--- config.mk ---
export PLATFORM = ihp-sg13g2
export DESIGN_NAME = core_dma_mc
export DESIGN_NICKNAME = d
export VERILOG_FILES = /design/src/rtl/core_dma_pkg.sv /design/src/rtl/core_dma_arbiter.sv /design/src/rtl/core_dma_mc.sv
export SDC_FILE = /design/constraint.sdc
export NUM_CORES = 1
export LEC_CHECK = 0
export BUFFER_PORTS_ARGS = -buffer_cell sg13g2_buf_1
export CORE_ASPECT_RATIO = 1.4
export CORE_MARGIN = 20
export CORE_UTILIZATION = 55
export DETAILED_ROUTE_END_ITERATION = 10
export PLACE_DENSITY = 0.82
export SYNTH_ARGS = -nofsm -noshare
export SYNTH_HDL_FRONTEND = slang
export SYNTH_HIERARCHICAL = 1
export SYNTH_SLANG_ARGS = --single-unit
--- constraint.sdc ---
create_clock -name I_clock -period 5.06 [get_ports I_clock]
set_input_delay 0.759 -clock I_clock [delete_from_list [all_inputs] [get_ports I_clock]]
set_output_delay 0.759 -clock I_clock [all_outputs]
set_load 0.1 [all_outputs]
--- src/rtl/core_dma_pkg.sv ---
// Shared types and constants for the multi-channel bus-cycle DMA controller.
package core_dma_pkg;

    typedef enum logic [2:0] {
        IDLE  = 3'd0,
        HALT  = 3'd1,
        ALIGN = 3'd2,
        READ  = 3'd3,
        WRITE = 3'd4
    } dma_state_e;

    typedef enum logic {
        MODE_BLOCK  = 1'b0,
        MODE_SINGLE = 1'b1
    } dma_mode_e;

    localparam logic [15:0] DST_ADDR_DEFAULT = 16'h2004;
    localparam logic [15:0] IDLE_ADDR        = 16'h0000;

endpackage

--- src/rtl/core_dma_arbiter.sv ---
// Fixed-priority arbiter: the lowest-index requesting channel wins.
module core_dma_arbiter #(
    parameter int CH_COUNT = 2
) (
    input  logic [CH_COUNT-1:0] req_i,
    output logic [CH_COUNT-1:0] grant_o,
    output logic                valid_o
);

    logic found_s;

    // Scan upward, granting the first set bit and masking all above it.
    always_comb begin
        grant_o = '0;
        found_s = 1'b0;
        for (int i = 0; i < CH_COUNT; i++) begin
            grant_o[i] = req_i[i] & ~found_s;
            found_s    = found_s | req_i[i];
        end
        valid_o = found_s;
    end

endmodule

--- src/rtl/core_dma_mc.sv ---
// Multi-channel DMA controller stealing CPU bus cycles: block copy to a fixed
// destination or single-byte fetch, with per-channel resumable byte index.
module core_dma_mc
    import core_dma_pkg::*;
#(
    parameter int          CH_COUNT = 2,
    parameter int          LEN_W    = 8,
    parameter logic [15:0] DST_ADDR = DST_ADDR_DEFAULT
) (
    input  logic                      I_clock,
    input  logic                      I_reset,
    input  logic                      I_tick,
    input  logic                      I_sync,
    output logic [15:0]               O_addr,
    output logic                      O_rdwr,
    input  logic [7:0]                I_data,
    output logic [7:0]                O_data,
    input  logic [CH_COUNT-1:0]       I_req,
    input  logic [CH_COUNT-1:0]       I_mode,
    input  logic [CH_COUNT*16-1:0]    I_src,
    input  logic [CH_COUNT*LEN_W-1:0] I_len,
    output logic [CH_COUNT-1:0]       O_ack,
    output logic                      O_ready
);

    localparam int CH_W = (CH_COUNT > 1) ? $clog2(CH_COUNT) : 1;
    localparam logic [LEN_W-1:0] IDX_ONE = LEN_W'(1'b1);

    dma_state_e          state_q, state_d;
    logic [CH_COUNT-1:0] pending_q, pending_d;
    logic [15:0]         src_q  [CH_COUNT];
    logic [LEN_W-1:0]    len_q  [CH_COUNT];
    dma_mode_e           mode_q [CH_COUNT];
    logic [LEN_W-1:0]    idx_q  [CH_COUNT];
    logic [LEN_W-1:0]    idx_d  [CH_COUNT];
    logic [CH_W-1:0]     ch_q, ch_d;
    logic [15:0]         addr_q, addr_d;
    logic                rdwr_q, rdwr_d;
    logic [7:0]          data_q, data_d;
    logic [CH_COUNT-1:0] ack_q, ack_d;
    logic                ready_q, ready_d;

    logic [CH_COUNT-1:0] capture_s;
    logic [CH_COUNT-1:0] clear_s;
    logic [CH_COUNT-1:0] cur_oh_s;
    logic [CH_COUNT-1:0] others_s;
    logic [CH_COUNT-1:0] arb_req_s;
    logic [CH_COUNT-1:0] grant_s;
    logic                grant_valid_s;
    logic [CH_W-1:0]     grant_idx_s;
    logic [LEN_W-1:0]    idx_inc_s;
    logic                last_byte_s;

    // Current-channel decode, byte-index increment and arbiter request select.
    always_comb begin
        for (int i = 0; i < CH_COUNT; i++) begin
            cur_oh_s[i] = (ch_q == CH_W'(i));
        end
        others_s    = pending_q & ~cur_oh_s;
        capture_s   = I_req & ~pending_q;
        idx_inc_s   = idx_q[ch_q] + IDX_ONE;
        // A len of zero wraps the LEN_W-bit index back to zero after 2^LEN_W bytes.
        last_byte_s = (idx_inc_s == len_q[ch_q]);
        if ((state_q == WRITE) && last_byte_s) begin
            arb_req_s = others_s;
        end else begin
            arb_req_s = pending_q;
        end
    end

    core_dma_arbiter #(
        .CH_COUNT (CH_COUNT)
    ) u_arbiter (
        .req_i   (arb_req_s),
        .grant_o (grant_s),
        .valid_o (grant_valid_s)
    );

    // One-hot grant to channel index.
    always_comb begin
        grant_idx_s = '0;
        for (int i = 0; i < CH_COUNT; i++) begin
            grant_idx_s = grant_idx_s | (grant_s[i] ? CH_W'(i) : '0);
        end
    end

    // Bus-cycle FSM: next state, channel, index, acknowledge and read data.
    always_comb begin
        state_d = state_q;
        ch_d    = ch_q;
        clear_s = '0;
        ack_d   = '0;
        data_d  = data_q;
        for (int i = 0; i < CH_COUNT; i++) begin
            idx_d[i] = idx_q[i];
        end
        if (I_tick) begin
            case (state_q)
                IDLE: begin
                    if (|pending_q) begin
                        state_d = HALT;
                    end else begin
                        state_d = IDLE;
                    end
                end
                HALT, ALIGN: begin
                    if (!I_sync) begin
                        state_d = ALIGN;
                    end else if (grant_valid_s) begin
                        state_d = READ;
                        ch_d    = grant_idx_s;
                    end else begin
                        state_d = IDLE;
                    end
                end
                READ: begin
                    data_d = I_data;
                    if (mode_q[ch_q] == MODE_SINGLE) begin
                        ack_d   = cur_oh_s;
                        clear_s = cur_oh_s;
                        state_d = (|others_s) ? ALIGN : IDLE;
                    end else begin
                        state_d = WRITE;
                    end
                end
                WRITE: begin
                    if (last_byte_s) begin
                        idx_d[ch_q] = '0;
                        ack_d       = cur_oh_s;
                        clear_s     = cur_oh_s;
                    end else begin
                        idx_d[ch_q] = idx_inc_s;
                    end
                    // Preemption point: a higher-priority pending channel takes the next READ.
                    if (grant_valid_s) begin
                        state_d = READ;
                        ch_d    = grant_idx_s;
                    end else begin
                        state_d = IDLE;
                    end
                end
                default: begin
                    state_d = IDLE;
                end
            endcase
        end else begin
            state_d = state_q;
        end
        pending_d = (pending_q & ~clear_s) | capture_s;
    end

    // Bus address/direction and ready for the cycle being entered.
    always_comb begin
        case (state_d)
            READ: begin
                addr_d = src_q[ch_d] + 16'(idx_d[ch_d]);
                rdwr_d = 1'b1;
            end
            WRITE: begin
                addr_d = DST_ADDR;
                rdwr_d = 1'b0;
            end
            default: begin
                addr_d = IDLE_ADDR;
                rdwr_d = 1'b1;
            end
        endcase
        ready_d = (state_d == IDLE);
    end

    // State, per-channel context and registered bus outputs.
    always_ff @(posedge I_clock or negedge I_reset) begin
        if (!I_reset) begin
            state_q   <= IDLE;
            pending_q <= '0;
            ch_q      <= '0;
            addr_q    <= IDLE_ADDR;
            rdwr_q    <= 1'b1;
            data_q    <= 8'h00;
            ack_q     <= '0;
            ready_q   <= 1'b1;
            for (int i = 0; i < CH_COUNT; i++) begin
                src_q[i]  <= 16'h0000;
                len_q[i]  <= '0;
                mode_q[i] <= MODE_BLOCK;
                idx_q[i]  <= '0;
            end
        end else begin
            state_q   <= state_d;
            pending_q <= pending_d;
            ch_q      <= ch_d;
            addr_q    <= addr_d;
            rdwr_q    <= rdwr_d;
            data_q    <= data_d;
            ack_q     <= ack_d;
            ready_q   <= ready_d;
            for (int i = 0; i < CH_COUNT; i++) begin
                idx_q[i] <= idx_d[i];
                if (capture_s[i]) begin
                    src_q[i]  <= I_src[i*16 +: 16];
                    len_q[i]  <= I_len[i*LEN_W +: LEN_W];
                    mode_q[i] <= dma_mode_e'(I_mode[i]);
                end
            end
        end
    end

    assign O_addr  = addr_q;
    assign O_rdwr  = rdwr_q;
    assign O_data  = data_q;
    assign O_ack   = ack_q;
    assign O_ready = ready_q;

endmodule

==> impl_metrics.json, run 1 <==
{
  "fin_tns_setup_ps": 0,
  "syn_area_sq_um": 11100,
  "critPathBufInv": 4,
  "grtUsageTotal_pct": 9.66,
  "drive_gt1_share_pct": 4.75,
  "worst_hold_path_type": "flop to flop",
  "die_y_um": 208,
  "startpoint_type": "flop",
  "maxSlewViolCount": 0,
  "wl_metal4_um": 2090,
  "clkTransAtPathRegs_ps": 30,
  "placed_area_sq_um": 11600,
  "cpPeakStageDelay_ps": 300,
  "port_buffers": 91,
  "syn2layout_area_growth_pct": 11.1,
  "metal2_length_um": 12900,
  "rsz0062_at_grt": "no",
  "failed_checks": "fanout limit",
  "insertion_delay_ps": 300,
  "antenna_cells": 0,
  "final.fill_count": 962,
  "synth.net_count": 721,
  "grt_pass1_vias": 5096,
  "relSlewSlack_pct": 81.0,
  "vias": 5504,
  "leakage_uw": 0.523,
  "numCtsBuffers": 17,
  "core_area_sq_um": 19500,
  "skew_ps": 3.92,
  "cts_tree": "built",
  "path_max_fanout": 8,
  "tightest_slew_ps": 476,
  "avgViaCountPerCell": 7.07,
  "syn_area_per_cell_sq_um": 17.0,
  "grt_first_pass_wirelength_um": 36300,
  "crit_arrival_ps": 4830,
  "drtIter0Drc": 464,
  "max_cap_violations": 0,
  "root_buffer": "buf_8",
  "htree_levels": 4,
  "hold-worst-slack_ps": 293,
  "finalCritPeriodShare_pct": 92.0,
  "rrSetupSlack_ps": 410,
  "syn-instance-count": 657,
  "ant_nets": 0,
  "drt-wirelength-per-cell_um": 30.6,
  "wl_metal3_um": 8820,
  "fmax_mhz": 215,
  "outcome": "finished, violations left",
  "drv_fanout": 1,
  "critical_path_required_ps": 5240,
  "fin_nets": 833,
  "min_period_ps": 4650,
  "slowest_stage": "and4_2",
  "critPathTopFamily": "simple AND/OR/NAND/NOR gates",
  "antenna_found_initial": 0,
  "die_area_sq_um": 33400,
  "die_w_um": 160,
  "drtPass1Iterations": 5,
  "grt_max_degree": 17,
  "utilization_pct": 63.4,
  "crit_top_cell": "buf_1",
  "critPathKind": "flop to flop",
  "drt_wl_total_um": 23800,
  "taps": 0,
  "drc_errors": 0,
  "yosys_warnings": 4,
  "post_cts_resized": 0,
  "ioPinCount": 92,
  "postCtsSetupBuffers": 0,
  "powerDensity_nw_per_um2": 316,
  "rows": 43,
  "setup_violations": 0,
  "gp_congestion": 0.552,
  "start_util_pct": 57.1,
  "cp-end-kind": "flop",
  "design_area_sq_um": 12400,
  "grt.overflow.total": 0,
  "cts_hold_buf": 0,
  "hold_viol_final": 0,
  "detailed_place_hpwl_um": 18700,
  "cts_buffer_depth": 2,
  "peakVddDrop_mv": 5.25,
  "cts_sinks": 100,
  "total_power_uw": 3910
}
## metal layers
metal,vias to the layer above,share of wire (%),GRT usage (%)
Metal1,2627,-,-
Metal3,339,37,12.1
Metal5,-,0.16,0
Metal2,2532,54,28.1
Metal4,6,8.8,0.680
## where the power goes
group | switching [uW] | internal [uW]
clock | 240 | 481
combinational | 962 | 564
sequential | 147 | 1510
## flip-flops by register name, summed over array words and instances (netlist names), 3 cells and up
signal and count:
state_q 3, len_q 16, idx_q 16, O_addr 16
O_data 8, src_q 32
## per-stage QoR
stage          setup WS [ps]  cells
6_report                 407    779
3_3_place_gp             825    750
5_1_grt                 60.7    779
3_5_place_dp             514    750
2_1_floorplan           1370    657
4_1_cts                  484    779
## path summary, 6_finish.rpt
path	from	endpoint	cells after the start
min in group asynchronous	I_reset	len_q[3]	1
max in group asynchronous	I_reset	O_data[7]	6
min reg2reg	idx_q[8]	idx_q[8]	1
min	idx_q[8]	idx_q[8]	1
max reg2reg	ch_q	O_addr[13]	25
max	ch_q	O_addr[13]	25
## layout by cell type (no fill, tap or decap), types with 7 or more instances in the layout
master / instances
nor2b_1: 14
a21o_1: 13
nand2b_1: 11
nor2_1: 42
a221oi_1: 12
nor4_1: 7
inv_1: 35
nand4_1: 15
nand2_1: 61
a21oi_1: 36
a22oi_1: 13
and2_1: 24
buf_1: 142
xnor2_1: 16
nor3_1: 13
nand3_1: 21
dfrbpq_1: 100
mux2_1: 79
buf_16: 16
o21ai_1: 48
xor2_1: 14
or2_1: 9
## layout make-up
class,instances,area (sq um),share of cell area [%]
Clock buffer,17,749,6.06
Clock inverter,12,65.3,0.528
Inverter,24,136,1.10
Multi-Input combinational cell,484,5490,44.4
Sequential cell,100,4900,39.6
Timing Repair Buffer,142,1030,8.33
Note: power is estimated with default switching activity, not from simulation.
==> inputs of run 2 (changes only) <==
- ABC_AREA: default -> 1
- PLACE_DENSITY: 0.82 -> 0.84
==> impl_metrics.json, run 2 <==
{
  "outcome": "finished, violations left",
  "failed_checks": "fanout limit",
  "drt-wirelength-per-cell_um": 26.7,
  "setup_violations": 0,
  "tightest_slew_ps": 443,
  "worst_hold_path_type": "flop to flop",
  "drive_gt1_share_pct": 5.23,
  "vias": 3927,
  "final_cell_mix": "127 x buf_1, 100 x dfrbpq_1, 91 x nand2_1, 70 x mux2_1, 53 x inv_1",
  "yosys_warnings": 4,
  "cts_sinks": 100,
  "crit_top_cell": "nand2_2",
  "final_common_cell": "buf_1",
  "fin_nets": 704,
  "ioPinCount": 92,
  "die_area_sq_um": 28600,
  "largest_reg_flops": 32,
  "syn_area_per_cell_sq_um": 17.7,
  "grtUsageTotal_pct": 8.71,
  "fmax_mhz": 228,
  "critical_path_required_ps": 5240,
  "worst_slack_ps": 671,
  "hold_viol_final": 0,
  "p_clk_share_pct": 19.4,
  "leakage_uw": 0.412,
  "grt_first_pass_wirelength_um": 27400,
  "die_w_um": 149,
  "cts_buffer_depth": 2,
  "core_area_sq_um": 16000,
  "grt_max_degree": 17,
  "drc_errors": 0,
  "rr_endpoint": "O_addr[15]",
  "internal_power_uw": 2490,
  "hold-worst-slack_ps": 298,
  "postCtsSetupBuffers": 0,
  "ant_nets": 0,
  "cts_tree": "built",
  "startpoint_type": "flop",
  "rows": 39,
  "skew_ps": 6.07,
  "finalCritPeriodShare_pct": 86.7,
  "pre_cts_slack_ps": 767,
  "antenna_cells": 0,
  "pwr-share-seq_pct": 44.1,
  "worstReg2RegStart": "ch_q",
  "fin_tns_setup_ps": 0,
  "rsz0062_at_grt": "no",
  "hp-start": "len_q[8]",
  "detailed_place_hpwl_um": 13900,
  "avgViaCountPerCell": 6.04,
  "syn-instance-count": 515,
  "taps": 0,
  "reg2reg_depth": 36,
  "cp-end-kind": "flop",
  "antenna_found_initial": 0,
  "drtIter0Drc": 218,
  "rrSetupSlack_ps": 670,
  "design_area_sq_um": 10600,
  "peakVddDrop_mv": 4.63,
  "startpoint": "ch_q",
  "drv_fanout": 1,
  "crit_path_end": "O_addr[15]",
  "root_buffer": "buf_8",
  "die_y_um": 192,
  "total_power_uw": 3690,
  "cpPeakStageDelay_ps": 300,
  "drt_wl_total_um": 17300,
  "insertion_delay_ps": 300,
  "maxSlewViolCount": 0,
  "grt.overflow.total": 0,
  "start_util_pct": 56.9,
  "cts_hold_buf": 0,
  "placed_area_sq_um": 9790,
  "syn2layout_area_growth_pct": 16.5,
  "crit_arrival_ps": 4570,
  "max_cap_violations": 0,
  "clkTransAtPathRegs_ps": 30,
  "synth.net_count": 579,
  "syn_area_sq_um": 9100,
  "drtPass1Iterations": 4,
  "numCtsBuffers": 17,
  "p_comb_share_pct": 36.6,
  "min_period_ps": 4390,
  "powerDensity_nw_per_um2": 348,
  "largest-register": "src_q",
  "swShare_pct": 32.6,
  "post_cts_resized": 0,
  "path_max_fanout": 8,
  "relSlewSlack_pct": 82.3,
  "grt_pass1_vias": 3991,
  "port_buffers": 91,
  "htree_levels": 4,
  "critPathKind": "flop to flop",
  "slowest_stage": "nand4_1",
  "gp_congestion": 0.535,
  "power_switching_uw": 1200
}
==> run 2: cell count changes in the layout (fill, tap and decap cells not counted), moves of 13 or more <==
cell / previous run / this run
a22oi_1: 13 / 0
inv_1: 35 / 53
nand2b_1: 11 / 32
and2_1: 24 / 3
a21oi_1: 36 / 15
xor2_1: 14 / 1
nand2_1: 61 / 91
nor2_1: 42 / 26
a21o_1: 13 / 0
nand4_1: 15 / 1
buf_1: 142 / 127
==> run 2: how the worst min path moves through the flow <==
stage                 to  slack (ps)  depth (start not counted)
2_1_floorplan   len_q[8]         270                          2
3_3_place_gp    len_q[8]         290                          2
3_5_place_dp    len_q[8]         290                          2
4_1_cts         len_q[8]         300                          2
5_1_grt        src_q[26]         320                          1
6_report        len_q[8]         300                          2
==> run 2: layer usage <==
layer	GRT usage (%)	wire, um	part of all wire (%)	vias up
Metal5	0	7	0.040	-
Metal2	25.1	10200	59	1758
Metal4	0.406	912	5.3	2
Metal1	-	-	-	2027
Metal3	11.1	6180	36	140
==> run 2: final cells by class <==
| type | count | area [sq um] |
|---|---|---|
| clock inverters | 12 | 65.3 |
| fillers | 739 | 5390 |
| clock buffers | 17 | 749 |
| repair buffers | 127 | 922 |
| flip-flops and latches | 100 | 4900 |
| inverters | 44 | 252 |
| multi-input cells | 350 | 3720 |
==> run 2: worst max-delay path, delay by kind of cell (launching register included) <==
family / cells / cell delay, ps
AND/OR/NAND/NOR: 22 / 2220
AO/OA/AOI/OAI: 3 / 340
XOR/XNOR: 2 / 410
flip-flops: 1 / 230
multiplexers: 1 / 180
buffers and inverters: 8 / 860
==> run 2: stage by stage <==
step,utilization [%],instances
floorplan,-,515
global placement,61.2,621
detailed placement,61.2,621
CTS,66.3,650
global route,66.3,650
finish,66.3,650
==> run 2: power by group through the flow <==
stage	sequential [uW]	clock (uW)	combinational, uW
final	1630	715	1350
after global routing	1650	753	1470
after CTS	1630	723	1340
after detailed placement	1640	0	1330
after global placement	1630	0	1270
after floorplan	1820	0	883
==> inputs of run 3 (changes only) <==
- MAX_ROUTING_LAYER: default -> Metal4
==> impl_metrics.json, run 3 (synthesis gave the netlist of run 2 again) <==
{
  "outcome": "finished, violations left",
  "failed_checks": "fanout limit",
  "slowest_stage": "nand4_1",
  "clkTransAtPathRegs_ps": 30,
  "peakVddDrop_mv": 4.65,
  "rr_endpoint": "O_addr[15]",
  "antenna_cells": 0,
  "crit_arrival_ps": 4610,
  "min_period_ps": 4430,
  "post_cts_resized": 0,
  "worstReg2RegStart": "ch_q",
  "port_buffers": 91,
  "cts_sinks": 100,
  "reg2reg_depth": 36,
  "powerDensity_nw_per_um2": 349,
  "power_switching_uw": 1210,
  "min_to": "len_q[8]",
  "ant_nets": 0,
  "p_comb_share_pct": 36.6,
  "detailed_place_hpwl_um": 13900,
  "path_max_fanout": 8,
  "swShare_pct": 32.7,
  "tightest_slew_ps": 443,
  "drc_errors": 0,
  "postCtsSetupBuffers": 0,
  "leakage_uw": 0.412,
  "cp-end-kind": "flop",
  "numCtsBuffers": 17,
  "grt_max_degree": 17,
  "grt.overflow.total": 0,
  "critPathKind": "flop to flop",
  "die_y_um": 192,
  "pwr-share-seq_pct": 44.0,
  "ioPinCount": 92,
  "worst_hold_path_type": "flop to flop",
  "die_area_sq_um": 28600,
  "cpPeakStageDelay_ps": 310,
  "final_cell_mix": "127 x buf_1, 100 x dfrbpq_1, 91 x nand2_1, 70 x mux2_1, 53 x inv_1",
  "critical_path_required_ps": 5240,
  "vias": 3943,
  "setup_violations": 0,
  "max_cap_violations": 0,
  "pre_cts_slack_ps": 767,
  "skew_ps": 4.59,
  "antenna_found_initial": 0,
  "insertion_delay_ps": 300,
  "startpoint_type": "flop",
  "root_buffer": "buf_8",
  "rrSetupSlack_ps": 630,
  "p_clk_share_pct": 19.3,
  "grt_first_pass_wirelength_um": 27500,
  "largest_reg_flops": 32,
  "critPathTopFamily": "simple AND/OR/NAND/NOR gates",
  "ff_latch_area_sq_um": 4900,
  "cts_hold_buf": 0,
  "drtIter0Drc": 274,
  "hold_viol_final": 0,
  "gp_congestion": 0.666,
  "fin_tns_setup_ps": 0,
  "internal_power_uw": 2490,
  "multi_input_area_sq_um": 3720,
  "rsz0062_at_grt": "no",
  "hold_depth": 2,
  "drive_gt1_share_pct": 5.23,
  "grtUsageTotal_pct": 12.1,
  "relSlewSlack_pct": 82.3,
  "largest-register": "src_q",
  "worst_slack_ps": 629,
  "rows": 39,
  "final_common_cell": "buf_1",
  "final.fill_count": 739,
  "critPathBufInv": 8,
  "cts_tree": "built",
  "hp-start": "len_q[8]",
  "drv_fanout": 1,
  "start_util_pct": 56.9,
  "die_w_um": 149,
  "fin_nets": 704,
  "cts_buffer_depth": 2,
  "drtPass1Iterations": 4,
  "finalCritPeriodShare_pct": 87.6,
  "drt-wirelength-per-cell_um": 26.7,
  "syn2layout_area_growth_pct": 16.5,
  "drt_wl_total_um": 17400,
  "htree_levels": 4,
  "taps": 0,
  "fmax_mhz": 226,
  "core_area_sq_um": 16000,
  "crit_top_cell": "nand2_2",
  "grt_pass1_vias": 3995,
  "avgViaCountPerCell": 6.07,
  "maxSlewViolCount": 0
}
-- run 3: how the worst max path moves through the flow --
stage          from         end  depth (start not counted)
2_1_floorplan  ch_q  O_addr[15]                         38
3_3_place_gp   ch_q  O_addr[15]                         37
3_5_place_dp   ch_q  O_addr[15]                         36
4_1_cts        ch_q  O_addr[15]                         36
5_1_grt        ch_q  O_addr[15]                         36
6_report       ch_q  O_addr[15]                         36
-- run 3: final cells by class --
type                    count  share of cell area [%]
inverters                  44                    2.38
clock buffers              17                    7.07
repair buffers            127                    8.69
multi-input cells         350                    35.0
clock inverters            12                   0.616
flip-flops and latches    100                    46.2
-- run 3: per-stage QoR --
stage,total power [uW],hold slack [ps],std cells,util (%),area (sq um)
after floorplan,2700,271,515,-,9100
after global placement,2900,292,621,61.2,9790
after detailed placement,2960,291,621,61.2,9790
after CTS,3700,300,650,66.3,10600
after global routing,3870,320,650,66.3,10600
final,3700,301,650,66.3,10600
-- run 3: power by group through the flow --
stage	sequential [uW]	clock, uW	combinational (uW)
after global placement	1630	0	1270
final	1630	715	1350
after global routing	1650	753	1470
after CTS	1630	723	1340
after detailed placement	1640	0	1330
after floorplan	1820	0	883
-- run 3: tightest hold or removal path: stages, from the launching register on --
cell and delay [ps]:
dfrbpq_1 170, inv_1 50, a21oi_1 60
-- run 3: metal layers --
layer   vias to the layer above  routed length (um)  GRT usage [%]
Metal5                        -                   0              -
Metal4                        0                 897          0.406
Metal3                      140                6170           11.0
Metal2                     1775               10300           25.2
Metal1                     2028                   -              -
